`src/rtl/banner_pkg.sv`:
```
// Shared types and constants for the end-of-game banner sequencer.
package banner_pkg;

  typedef enum logic [2:0] {
    IDLE,
    SLIDE_IN,
    HOLD,
    WAIT_KEY,
    SLIDE_OUT
  } banner_state_t;

  localparam int FIXED_POINT_MULTIPLIER = 64;
  localparam int FixedPointShift        = 6;

  localparam logic BANNER_WIN  = 1'b0;
  localparam logic BANNER_LOSE = 1'b1;

  // Counter must hold the larger of the two frame limits; never narrower than one bit.
  function automatic int unsigned cnt_width(input int unsigned a, input int unsigned b);
    int unsigned m;
    m = (a > b) ? a : b;
    return (m < 2) ? 1 : $clog2(m + 1);
  endfunction

endpackage

```
`src/rtl/frame_tick_counter.sv`:
```
// Frame counter with synchronous clear; done_o flags the frame pulse that reaches terminal_i.
module frame_tick_counter #(
  parameter int unsigned Width = 10
) (
  input  logic             clk_i,
  input  logic             rst_i,
  input  logic             clear_i,
  input  logic             tick_i,
  input  logic [Width-1:0] terminal_i,
  output logic             done_o
);

  logic [Width-1:0] count_q, count_d;

  always_comb begin
    count_d = count_q;
    if (clear_i) begin
      count_d = '0;
    end else if (tick_i) begin
      count_d = count_q + 1'b1;
    end
  end

  always_ff @(posedge clk_i) begin
    if (rst_i) begin
      count_q <= '0;
    end else begin
      count_q <= count_d;
    end
  end

  // Fires on the terminal_i-th tick since the last clear.
  assign done_o = tick_i && (count_q == terminal_i - 1'b1);

endmodule

```
`src/rtl/end_banner_controller.sv`:
```
// Win/lose banner sequencer: slide in, hold, wait for key or timeout, request restart, slide out.
module end_banner_controller
  import banner_pkg::*;
#(
  parameter int          StartX     = -64,
  parameter int          RestX      = 192,
  parameter int          BannerY    = 64,
  parameter int unsigned SlideSpeed = 256,
  parameter int unsigned HoldFrames = 90,
  parameter int unsigned KeyTimeout = 900
) (
  input  logic               clk,
  input  logic               resetN,
  input  logic               startOfFrame,
  input  logic               winEvent,
  input  logic               loseEvent,
  input  logic               anyKey,
  output logic signed [10:0] topLeftX,
  output logic signed [10:0] topLeftY,
  output logic               bannerSel,
  output logic               bannerVisible,
  output logic               gameFreeze,
  output logic               restartReq
);

  localparam int          XW      = 18;
  localparam int unsigned CntW    = cnt_width(HoldFrames, KeyTimeout);
  localparam logic signed [XW-1:0] StartFp = XW'(StartX * FIXED_POINT_MULTIPLIER);
  localparam logic signed [XW-1:0] RestFp  = XW'(RestX * FIXED_POINT_MULTIPLIER);
  localparam logic signed [XW-1:0] SpeedFp = XW'(SlideSpeed);

  banner_state_t         state_q, state_d;
  logic signed [XW-1:0]  x_q, x_d, x_up, x_dn;
  logic                  sel_q, sel_d;
  logic                  restart_q, restart_d;
  logic                  visible_q, freeze_q;
  logic                  cnt_clear, cnt_done;
  logic [CntW-1:0]       cnt_term;
  logic                  hold_done, key_timeout;

  assign cnt_term    = (state_q == HOLD) ? CntW'(HoldFrames) : CntW'(KeyTimeout);
  assign hold_done   = cnt_done && (state_q == HOLD);
  assign key_timeout = (KeyTimeout != 0) && cnt_done && (state_q == WAIT_KEY);

  frame_tick_counter #(
    .Width(CntW)
  ) u_frame_cnt (
    .clk_i     (clk),
    .rst_i     (resetN),
    .clear_i   (cnt_clear),
    .tick_i    (startOfFrame),
    .terminal_i(cnt_term),
    .done_o    (cnt_done)
  );

  always_comb begin
    state_d   = state_q;
    x_d       = x_q;
    sel_d     = sel_q;
    restart_d = 1'b0;
    cnt_clear = 1'b0;
    x_up      = x_q + SpeedFp;
    x_dn      = x_q - SpeedFp;
    case (state_q)
      IDLE: begin
        if (winEvent || loseEvent) begin
          state_d = SLIDE_IN;
          sel_d   = loseEvent ? BANNER_LOSE : BANNER_WIN;
        end
      end
      SLIDE_IN: begin
        if (startOfFrame) begin
          if (x_up >= RestFp) begin
            x_d       = RestFp;
            state_d   = HOLD;
            cnt_clear = 1'b1;
          end else begin
            x_d = x_up;
          end
        end
      end
      HOLD: begin
        if (hold_done) begin
          state_d   = WAIT_KEY;
          cnt_clear = 1'b1;
        end
      end
      WAIT_KEY: begin
        // Key and timeout on the same cycle collapse into one restart pulse.
        if (anyKey || key_timeout) begin
          restart_d = 1'b1;
          state_d   = SLIDE_OUT;
        end
      end
      SLIDE_OUT: begin
        if (startOfFrame) begin
          if (x_dn <= StartFp) begin
            x_d     = StartFp;
            state_d = IDLE;
          end else begin
            x_d = x_dn;
          end
        end
      end
      default: state_d = IDLE;
    endcase
  end

  always_ff @(posedge clk) begin
    if (resetN) begin
      state_q   <= IDLE;
      x_q       <= StartFp;
      sel_q     <= BANNER_WIN;
      restart_q <= 1'b0;
      visible_q <= 1'b0;
      freeze_q  <= 1'b0;
    end else begin
      state_q   <= state_d;
      x_q       <= x_d;
      sel_q     <= sel_d;
      restart_q <= restart_d;
      visible_q <= (state_d != IDLE);
      freeze_q  <= (state_d == SLIDE_IN) || (state_d == HOLD) || (state_d == WAIT_KEY);
    end
  end

  assign topLeftX      = 11'(x_q >>> FixedPointShift);
  assign topLeftY      = 11'(BannerY);
  assign bannerSel     = sel_q;
  assign bannerVisible = visible_q;
  assign gameFreeze    = freeze_q;
  assign restartReq    = restart_q;

  // A zero speed would leave the banner stuck in a slide state forever.
  slide_speed_nonzero_a : assert property (@(posedge clk) SlideSpeed != 0);

endmodule

```
`config.mk`:
```
export PLATFORM = ihp-sg13g2
export DESIGN_NAME = end_banner_controller
export DESIGN_NICKNAME = d
export VERILOG_FILES = /design/src/rtl/banner_pkg.sv /design/src/rtl/frame_tick_counter.sv /design/src/rtl/end_banner_controller.sv
export SDC_FILE = /design/constraint.sdc
export NUM_CORES = 1
export LEC_CHECK = 0
export BUFFER_PORTS_ARGS = -buffer_cell sg13g2_buf_4
export CAP_MARGIN = 5
export CORE_MARGIN = 35
export CORE_UTILIZATION = 58
export CTS_CLUSTER_DIAMETER = 150
export CTS_CLUSTER_SIZE = 5
export DETAILED_ROUTE_END_ITERATION = 7
export GPL_TIMING_DRIVEN = 0
export PLACE_DENSITY = 0.85
export RECOVER_POWER = 25
export SKIP_CTS_REPAIR_TIMING = 1
export SLEW_MARGIN = 40
export SYNTH_ARGS = -nofsm -noshare
export SYNTH_HDL_FRONTEND = slang
export SYNTH_SLANG_ARGS = --single-unit
```
`constraint.sdc`:
```
create_clock -name clk -period 1.59 [get_ports clk]
set_input_delay 0.159 -clock clk [delete_from_list [all_inputs] [get_ports clk]]
set_output_delay 0.159 -clock clk [all_outputs]
set_load 0.02 [all_outputs]
```
==> summary.txt, run 1 <==
Run status
  • Status: complete, no violations

Timing
  • Final hold vios: 0
  • Max-fanout violation count: 0
  • Slew HR: 89.8%
  • Setup Viol. Count Final: 0
  • Worst slew pin tran: 0.256 ns
  • Final cycle utilization of the critical path: 98.5%
  • TNS Setup: 0 ns
  • FMAX: 0.639 GHz
  • Final Skew: 0.00945 ns
  • Min Tclk post-route: 1.57 ns
  • Slew Viols, Final: 0
  • Setup ws final: 0.0244 ns

Clock tree
  • CTS tree: done
  • Worst-skew pair later-pin latency: about 0.19 ns
  • Clock Path Buffers: 2
  • Htree depth: 2
  • CTS sink count: 27
  • Clk Tree Root Cell: buf_4
  • Clock transition at path regs: ~0.05 ns
  • Number of CTS-inserted buffers: 5

Yosys
  • Synth warn: 1
  • Simple-Gate Fraction of Synth Area: 27.1%
  • Post-synthesis cell count: 245
  • Post-synthesis compound-gate area fraction: 14.4%
  • Main combinational cell family by area after synthesis: simple AND/OR/NAND/NOR gates
  • Area leader, netlist: dfrbpq_1
  • Mapped Area: 3430 um2
  • Post-synth cell types: 33
  • Number of synthesized register bits: 27
  • Top cell type's share of synthesized area: 38.6%
  • Synth area leaders: dfrbpq_1 (39%), buf_1 (5.7%), nor2_1 (5.5%), o21ai_1 (5.3%), a21oi_1 (5.0%)
  • Post-synthesis mux area share: under 10%
  • XOR/XNOR Fraction of Synth Area: 5.93%
  • Sequential-to-total area share from yosys stat: 38.6%
  • Mean Syn Cell Area: 14.0 um2
  • Ys flop type: dfrbpq_1

Floorplan
  • Area of the core: 5520 um2
  • Well Taps: 0
  • Die area: 21600 um2
  • Chip Width: 147 um
  • Die span in y: 147 um
  • Starting density of the core: between 60% and 70%
  • Ports: 32
  • Standard-cell rows: 19

Global routing
  • Initial antenna violation count: 0
  • First-pass GRT wire length: 10300 um
  • Vias in the first global route: roughly 1700
  • GRT Total Usage: 4.05%
  • Largest net degree at the start of global routing: 9
  • Final global-route overflow total: 0

Detailed routing
  • DRT antenna net count: 0
  • Vias per std cell: 5.48
  • Final WL: 6770 um
  • DRC: 0
  • TritonRoute pass-1 iters: 4
  • Via count: 1792
  • Iter 0 DRT Violations: slightly above 80
  • Routed len/inst: 20.7 um

Worst setup path
  • Worst path arrival time: between 1.5 and 2 ns
  • Setup CP Type: reg -> reg
  • R2R Path Start: x_q[8]
  • CP required: 1.67 ns
  • Nature of the critical path startpoint: flop
  • Critical path launch point: x_q[8]
  • CP max FO: 8
  • Nature of the critical path endpoint: flop

Power
  • Leakage: 101 nW
  • Pwr/cell area: 325 nW/um2
  • Peak supply drop: 3.85 mV

Layout
  • Commonest non-fill, non-tap cell in the layout: buf_1
  • Area of the multi-input gates: ~1700 um2
  • Util after Layout: 76.0%
  • Finished Cell Area: 4190 um2
  • Share of cells above drive strength 1: 12.5%
  • Reg area: 1330 um2
  • Layout Nets: 334
  • Most frequent cells in the layout: buf_1 (49), tiehi (28), nor2_1 (25)
  • # diodes: 0
  • Area delta synth->final: 22.2%
  • FILL cells: 278

Place
  • RePlAce Congestion: 0.494
  • DP Area: 4060 um2
  • DP Worst Slack: -0.295 ns
  • Hpwl dp: around 5400 um
  • Port bufs: 18

Hold path
  • Hold WC Path Type: in -> reg
  • Worst Hold Launch: loseEvent

Run
  • # Max-Cap Violations: 0
[logic make-up (layout without fill, tap and decap cells)]
family | Yosys count | in the layout
xor gates and xnor gates | 14 | 14
muxes | 2 | 2
DFF | 27 | 27
buffers and inverters | 46 | 90
AOI/OAI and AO/OA | 50 | 50
and+or+nand+nor | 104 | 104
other | 2 | 40
[worst paths after layout]
| check | endpoint | slack [ns] | cells past startpoint |
|---|---|---|---|
| min reg2reg | bannerSel | 0.31 | 2 |
| min | bannerSel | 0.18 | 3 |
| max | u_frame_cnt.count_q[4] | 0.02 | 10 |
| max reg2reg | u_frame_cnt.count_q[4] | 0.02 | 10 |
[worst max-delay path, stage by stage (launching register included)]
cell and delay [ns]:
dfrbpq_2 0.20, buf_8 0.07, buf_8 0.07, nand4_1 0.17
a221oi_1 0.29, and2_1 0.16, nand3_1 0.11, o21ai_1 0.13
buf_4 0.12, buf_8 0.08, nor2_1 0.04
[layout make-up]
type / count / area share, %
inverter: 10 / 1.30
clock inverter: 1 / 0.130
timing repair buffer: 41 / 10.6
multi-input combinational: 170 / 40.0
tie: 40 / 6.93
buffer: 33 / 7.67
clock buffer: 5 / 1.73
sequential: 27 / 31.7
[cell usage after synthesis (7+ instances only)]
cell type,count
xor2_1,7
a21oi_1,19
nor2b_1,7
nand3_1,9
xnor2_1,7
nor2_1,26
nand2_1,16
o21ai_1,20
buf_1,27
inv_1,10
nor3_1,15
dfrbpq_1,27
[per-layer routing]
metal,GRT usage (%),wire length (um)
Metal5,0,0
Metal2,10.5,3810
Metal3,6.16,2810
Metal4,0.0408,149
[per-stage QoR]
step	std cells	hold slack, ns	total power [mW]
2_1_floorplan	283	0.266	1.05
3_5_place_dp	314	0.306	1.10
4_1_cts	320	0.159	1.36
5_1_grt	327	0.165	1.41
3_3_place_gp	301	0.303	1.10
6_report	327	0.175	1.36
[state kept, by name, indices dropped and copies added, names as in the netlist]
| signal | cells |
|---|---|
| u_frame_cnt.count_q | 10 |
| x_q | 10 |
| state_q | 3 |
| bannerSel | 1 |
| bannerVisible | 1 |
| gameFreeze | 1 |
| restartReq | 1 |
[where the power goes]
part / switching [mW] / internal, mW
combinational: 0.0974 / 0.0737
sequential: 0.0137 / 0.919
clock: 0.138 / 0.118
total: 0.249 / 1.11
Note: power is estimated with default switching activity, not from simulation.
==> run 2: changes to the inputs <==
ABC_AREA = 1   (was not set)
CORE_MARGIN = 30   (was 35)
CORE_UTILIZATION = 57   (was 58)
PLACE_DENSITY = 0.84   (was 0.85)
==> run 2 against run 1 <==
  * The flow now finishes with violations (setup timing)
  * Combinational power rose by 49%
  * Sequential share of layout area is 0.36 points lower
  * Register-to-register slack lost 0.095 ns
  * Setup slack worse by 0.095 ns
  * Clock skew is 0.0015 ns lower
  * Clock power up 2%
  * Final cell count increased by 10%
  * Worst hold slack worse by 0.044 ns
  * Highest routed layer unchanged
==> summary.txt, run 2 <==
Run status
  • Status: complete, but fails checks
  • Failing checks: setup timing

Yosys
  • Area leader, netlist: dfrbpq_1
  • Top cell type's share of synthesized area: 39.9% (+1.3 points)
  • Synth area leaders: dfrbpq_1 (40%), nand2_1 (11%), nor2_1 (8.3%), nor3_2 (5.4%), buf_1 (5.3%)
  • Mapped Area: 3320 um2 (-3.3%)
  • Simple-Gate Fraction of Synth Area: 36.2% (+9.1 points)
  • Post-synthesis compound-gate area fraction: 10.2% (-4.2 points)
  • Commonest cells in the netlist: nand2_1 (48), nor2_1 (38), inv_1 (28)
  • Main combinational cell family by area after synthesis: simple AND/OR/NAND/NOR gates
  • Number of synthesized register bits: 27 (unchanged)
  • Ys flop type: dfrbpq_1
  • Mean Syn Cell Area: 12.6 um2 (-10%)
  • Post-synth cell types: 25 (-24%)
  • Post-synthesis mux area share: 0% (-1.1 points)
  • Post-synthesis cell count: 264 (+7.8%)
  • Sequential-to-total area share from yosys stat: 39.9% (+1.3 points)
  • XOR/XNOR Fraction of Synth Area: 2.63% (-3.3 points)
  • Count leader, synth: nand2_1
  • Synth warn: 1 (unchanged)

Timing
  • Final Skew: 0.00798 ns (-0.00147 ns)
  • Worst hold margin: 0.131 ns (-0.0438 ns)
  • Setup Viol. Count Final: 18 (+18)
  • Worst slew pin tran: 0.282 ns (+0.0266 ns)
  • Max-fanout violation count: 0 (unchanged)
  • FMAX: 0.602 GHz (-5.7%)
  • Final hold vios: 0 (unchanged)
  • Min Tclk post-route: 1.66 ns (+0.0950 ns)
  • Slew Viols, Final: 0 (unchanged)
  • Slew HR: 88.7% (-1.1 points)
  • RSZ-0062 raised after global routing: yes
  • TNS Setup: -0.748 ns (-0.748 ns)
  • Setup ws final: -0.0706 ns (-0.0950 ns)
  • Final cycle utilization of the critical path: 104% (+6.0 points)

Global routing
  • GRT Total Usage: 4.57% (+0.51 points)
  • Final global-route overflow total: 0 (unchanged)
  • Largest net degree at the start of global routing: 9 (unchanged)
  • First-pass GRT wire length: 9710 um (-5.3%)
  • Vias in the first global route: 1632 (-2.4%)
  • Initial antenna violation count: 0 (unchanged)

Clock tree
  • Clock transition at path regs: 0.05 ns (about the same)
  • Worst-skew pair later-pin latency: 0.20 ns (about the same)
  • Clock Path Buffers: 2 (unchanged)
  • Number of CTS-inserted buffers: 5 (unchanged)
  • CTS sink count: 27 (unchanged)
  • Clk Tree Root Cell: buf_4
  • CTS tree: done
  • Htree depth: 2 (unchanged)

Detailed routing
  • Routed length on Metal2: 3620 um (-4.9%)
  • Via count: 1850 (+3.2%)
  • Metal3 wire length: 2700 um (-3.9%)
  • Iter 0 DRT Violations: 125 (+54%)
  • Routed len/inst: 18.0 um (-13%)
  • TritonRoute pass-1 iters: 4 (unchanged)
  • DRC: 0 (unchanged)
  • Final WL: 6520 um (-3.7%)
  • Vias per std cell: 5.12 (-6.5%)
  • Routed wl Metal4: 194 um (+30%)
  • DRT antenna net count: 0 (unchanged)

Layout
  • FILL cells: 301 (+8.3%)
  • Most frequent cells in the layout: buf_1 (62), nand2_1 (46), nor2_1 (34)
  • Area of the multi-input gates: 1670 um2 (-0.22%)
  • Commonest non-fill, non-tap cell in the layout: buf_1
  • Reg area: 1330 um2 (+0.14%)
  • Largest regs: u_frame_cnt.count_q (10), x_q (10), state_q (3)
  • # diodes: 0 (unchanged)
  • Share of cells above drive strength 1: 15.2% (+2.7 points)
  • Layout Nets: 368 (+10%)
  • Area delta synth->final: 28.0%

Floorplan
  • Starting density of the core: 57.8% (-4.3 points)
  • Die area: 18600 um2 (-14%)
  • Chip Width: 136 um (-7.2%)
  • Well Taps: 0 (unchanged)
  • Die span in y: 136 um (-7.2%)
  • Ports: 32 (unchanged)
  • Area of the core: 5730 um2 (+3.9%)
  • Standard-cell rows: 20 (+1)

Power
  • Pwr/cell area: 350 nW/um2 (+7.9%)
  • Leakage: 109 nW (+7.5%)
  • Peak supply drop: 2.19 mV (-43%)
  • Final Power: 1.49 mW (+9.3%)

Place
  • Port bufs: 17 (-1)
  • Hpwl dp: 4980 um (-7.4%)
  • RePlAce Congestion: 0.511 (+3.3%)

Worst setup path
  • CP max FO: 8 (unchanged)
  • Worst path arrival time: 1.73 ns (+0.09 ns)
  • Nature of the critical path startpoint: flop
  • CP required: 1.66 ns (about the same)
  • Setup CP Type: reg -> reg
  • Nature of the critical path endpoint: flop

Run
  • # Max-Cap Violations: 0 (unchanged)

Hold path
  • Hold WC Path Type: in -> reg
-- run 2: cell count changes in the layout (fill, tap and decap cells not counted), moves of 5 or more --
cell	change
xor2_1	-6
nand2_1	+30
inv_1	+18
nor2b_1	-5
nor3_1	-11
nor3_2	+12
nand3_1	+7
nor2_1	+9
nand2_2	+7
buf_1	+13
nor2_2	+5
and2_1	-5
buf_8	-8
-- run 2: critical path: stages, from the launching register on --
cell,delay [ns]
dfrbpq_2,0.22
nand2_2,0.07
nor3_2,0.16
nand3_1,0.17
nor2_2,0.12
nand3_1,0.13
nand2_1,0.08
nand2_2,0.12
nand4_1,0.09
nand3b_1,0.10
buf_4,0.11
buf_16,0.08
nor3_2,0.07
-- run 2: cell families (layout without fill, tap and decap cells) --
kind of cell,after synthesis,after routing
AO/OA/AOI/OAI,37,37
XOR/XNOR,6,6
buffers and inverters,55,114
flip-flops,27,27
other,2,40
AND/OR/NAND/NOR,137,137
-- run 2: final cells by class --
cell class | instances | share of cell area [%]
Sequential cell | 27 | 31.3
Buffer | 25 | 4.45
Multi-Input combinational cell | 180 | 39.4
Inverter | 30 | 3.93
Clock buffer | 5 | 1.71
Timing Repair Buffer | 53 | 12.2
Tie cell | 40 | 6.84
Clock inverter | 1 | 0.128
-- run 2: path summary, 6_finish.rpt --
check	startpoint	cells after the start	slack, ns	endpoint
setup / recovery	x_q[8]	12	-0.07	u_frame_cnt.count_q[2]
hold / removal	loseEvent	3	0.13	bannerSel
setup reg to reg	x_q[8]	12	-0.07	u_frame_cnt.count_q[2]
hold reg to reg	u_frame_cnt.count_q[0]	2	0.33	u_frame_cnt.count_q[0]
-- run 2: per-layer routing --
| layer | GRT usage [%] | part of all wire, % | vias up |
|---|---|---|---|
| Metal5 | 0 | 0 | - |
| Metal4 | 0 | 3.0 | 0 |
| Metal1 | - | - | 1007 |
| Metal3 | 6.56 | 41 | 50 |
| Metal2 | 12.4 | 56 | 793 |
-- run 2: metrics by stage --
step	cells	instance area [um2]	setup WS [ns]	utilization [%]
after floorplan	302	3590	0.232	-
after global placement	319	3840	-0.00696	67.0
after detailed placement	324	3880	-0.210	67.6
after CTS	330	3950	-0.234	69.0
after global routing	361	4240	-0.189	74.0
final	361	4240	-0.0706	74.0
-- run 2: where the power goes --
group / internal [mW] / switching [mW]
clock: 0.118 / 0.142
combinational: 0.0996 / 0.154
sequential: 0.948 / 0.0245
total: 1.17 / 0.321
==> run 3: changes to the inputs <==
CELL_PAD_IN_SITES_DETAIL_PLACEMENT = 2   (was not set)
CELL_PAD_IN_SITES_GLOBAL_PLACEMENT = 2   (was not set)
CORE_UTILIZATION = 35   (was 57)
PLACE_DENSITY = 0.85   (was 0.84)
==> run 3 against run 2 <==
  * The flow still finishes with violations (setup timing)
  * Critical path depth is 1 higher
  * Count of clock-buffer cells in the layout is the same
  * Fmax decreased by 3.3%
  * First-iteration DRC count shrank 26%
  * Via count grew 2.2%
  * Die area grew 33%
  * Combinational power grew 11%
  * Sequential power about the same
  * Largest power group unchanged
  * Clock power rose by 8.0%
  * Cell area up 1.5%
==> summary.txt, run 3 (synthesis results as in run 2) <==
Run status
  • Status: complete, but fails checks
  • Failing checks: setup timing

Place
  • Port bufs: 17 (unchanged)
  • RePlAce Congestion: 0.470 (-7.9%)
  • Hpwl dp: 6370 um (+28%)

Detailed routing
  • DRT antenna net count: 0 (unchanged)
  • Via count: 1890 (+2.2%)
  • Vias per std cell: 5.18 (+1.0%)
  • Iter 0 DRT Violations: 92 (-26%)
  • TritonRoute pass-1 iters: 4 (unchanged)
  • Final WL: 8760 um (+34%)
  • DRC: 0 (unchanged)
  • Routed len/inst: 24.0 um (+33%)

Clock tree
  • Clk Tree Root Cell: buf_4
  • Worst-skew pair later-pin latency: 0.20 ns (about the same)
  • CTS sink count: 27 (unchanged)
  • Htree depth: 2 (unchanged)
  • Clock transition at path regs: 0.06 ns (about the same)
  • Number of CTS-inserted buffers: 5 (unchanged)
  • CTS tree: done
  • Clock Path Buffers: 2 (unchanged)

Global routing
  • Initial antenna violation count: 0 (unchanged)
  • First-pass GRT wire length: 12100 um (+25%)
  • Vias in the first global route: 1890 (+16%)
  • Final global-route overflow total: 0 (unchanged)
  • Largest net degree at the start of global routing: 9 (unchanged)
  • GRT Total Usage: 4.34% (-0.23 points)

Timing
  • Final Skew: 0.00917 ns (+0.00119 ns)
  • RSZ-0062 raised after global routing: yes
  • FMAX: 0.583 GHz (-3.3%)
  • Slew Viols, Final: 0 (unchanged)
  • Setup Viol. Count Final: 22 (+4)
  • Final cycle utilization of the critical path: 108% (+3.5 points)
  • Worst slew pin tran: 0.275 ns (-0.00706 ns)
  • Max-fanout violation count: 0 (unchanged)
  • Setup ws final: -0.126 ns (-0.0558 ns)
  • Min Tclk post-route: 1.72 ns (+0.0558 ns)
  • Slew HR: 89.0% (+0.28 points)
  • Final hold vios: 0 (unchanged)

Floorplan
  • Die area: 24800 um2 (+33%)
  • Well Taps: 0 (unchanged)
  • Die span in y: 157 um (+15%)
  • Chip Width: 157 um (+15%)
  • Ports: 32 (unchanged)
  • Starting density of the core: 36.2% (-22 points)
  • Area of the core: 9160 um2 (+60%)
  • Standard-cell rows: 25 (+25%)

Worst setup path
  • Crit path cell chain: nand2_2 > nor3_2 > nand3_1 > nor2_2 > nand3_1 > nand2_1 > nand2_2 > buf_2 > nand2_2 > nand2_2 > o21ai_1 > nand2_1 > nand2_1
  • Most used cell, CP: nand2_2
  • CP max FO: 6 (-2)
  • Crit path largest cell delay: 0.21 ns (about the same)
  • Nature of the critical path startpoint: flop
  • Setup CP Type: reg -> reg
  • Worst path arrival time: 1.80 ns (+0.07 ns)
  • FF-to-FF path depth: 13 (+1)
  • Slowest CP cell: dfrbpq_2
  • CP required: 1.67 ns (about the same)
  • Nature of the critical path endpoint: flop

Layout
  • Util after Layout: 47.0% (-27 points)
  • Layout Nets: 372 (+1.1%)
  • Commonest non-fill, non-tap cell in the layout: buf_1
  • Share of cells above drive strength 1: 16.4% (+1.2 points)
  • # diodes: 0 (unchanged)
  • Largest regs: u_frame_cnt.count_q (10), x_q (10), state_q (3)
  • Area delta synth->final: 29.8%
  • Most frequent cells in the layout: buf_1 (63), nand2_1 (42), nor2_1 (36)
  • FILL cells: 665 (+120%)
  • Area of the multi-input gates: 1680 um2 (+0.43%)
  • Reg area: 1330 um2 (unchanged)

Hold path
  • Hold WC Path Type: in -> reg
  • Hold path depth: 3 (unchanged)

Power
  • Pwr/cell area: 356 nW/um2 (+1.7%)
  • Leakage: 306 nW (+180%)
  • Peak supply drop: 9.36 mV (+330%)
  • Final Power: 1.53 mW (+3.2%)

Run
  • # Max-Cap Violations: 0 (unchanged)
==> run 3: cell type report <==
type	instances	share of cell area (%)
plain buffers	25	4.38
inverters	30	3.88
repair buffers	57	13.3
multi-input cells	180	39.0
clock inverters	1	0.126
flip-flops and latches	27	30.9
tie cells	40	6.74
clock buffers	5	1.69
==> run 3: power breakdown <==
group / internal (mW) / switching [mW]
combinational: 0.109 / 0.173
sequential: 0.946 / 0.0247
clock: 0.119 / 0.163
total: 1.17 / 0.360
==> run 3: metal layers <==
layer / track usage (%) / share of wire (%) / vias up / wire (um)
Metal5: 0 / 0 / - / 0
Metal1: - / - / 1018 / -
Metal4: 0 / 1.7 / 0 / 151
Metal3: 5.99 / 35 / 26 / 3110
Metal2: 12.1 / 63 / 846 / 5510
==> run 3: worst max-delay path: cells and delay by family, from the launching register on <==
kind,cells,cell delay (ns)
AOI/OAI and AO/OA,1,0.15
and+or+nand+nor,11,1.12
buffers and inverters,1,0.10
DFF,1,0.21
==> run 3: final timing paths <==
check / startpoint / slack, ns / to
worst max-delay path: x_q[8] / -0.13 / x_q[16]
worst max register to register: x_q[8] / -0.13 / x_q[16]
worst min-delay path: loseEvent / 0.13 / bannerSel
worst min register to register: u_frame_cnt.count_q[7] / 0.34 / u_frame_cnt.count_q[7]
==> run 3: through the flow <==
step / setup slack, ns / hold WS (ns) / instances / TNS (ns) / cell area (um2)
3_5_place_dp: -0.314 / 0.327 / 324 / -3.51 / 3880
4_1_cts: -0.338 / 0.125 / 330 / -4.05 / 3950
5_1_grt: -0.245 / 0.129 / 365 / -4.35 / 4310
6_report: -0.126 / 0.130 / 365 / -1.50 / 4310
3_3_place_gp: -0.0615 / 0.321 / 319 / -0.593 / 3840
2_1_floorplan: 0.232 / 0.258 / 302 / 0 / 3590
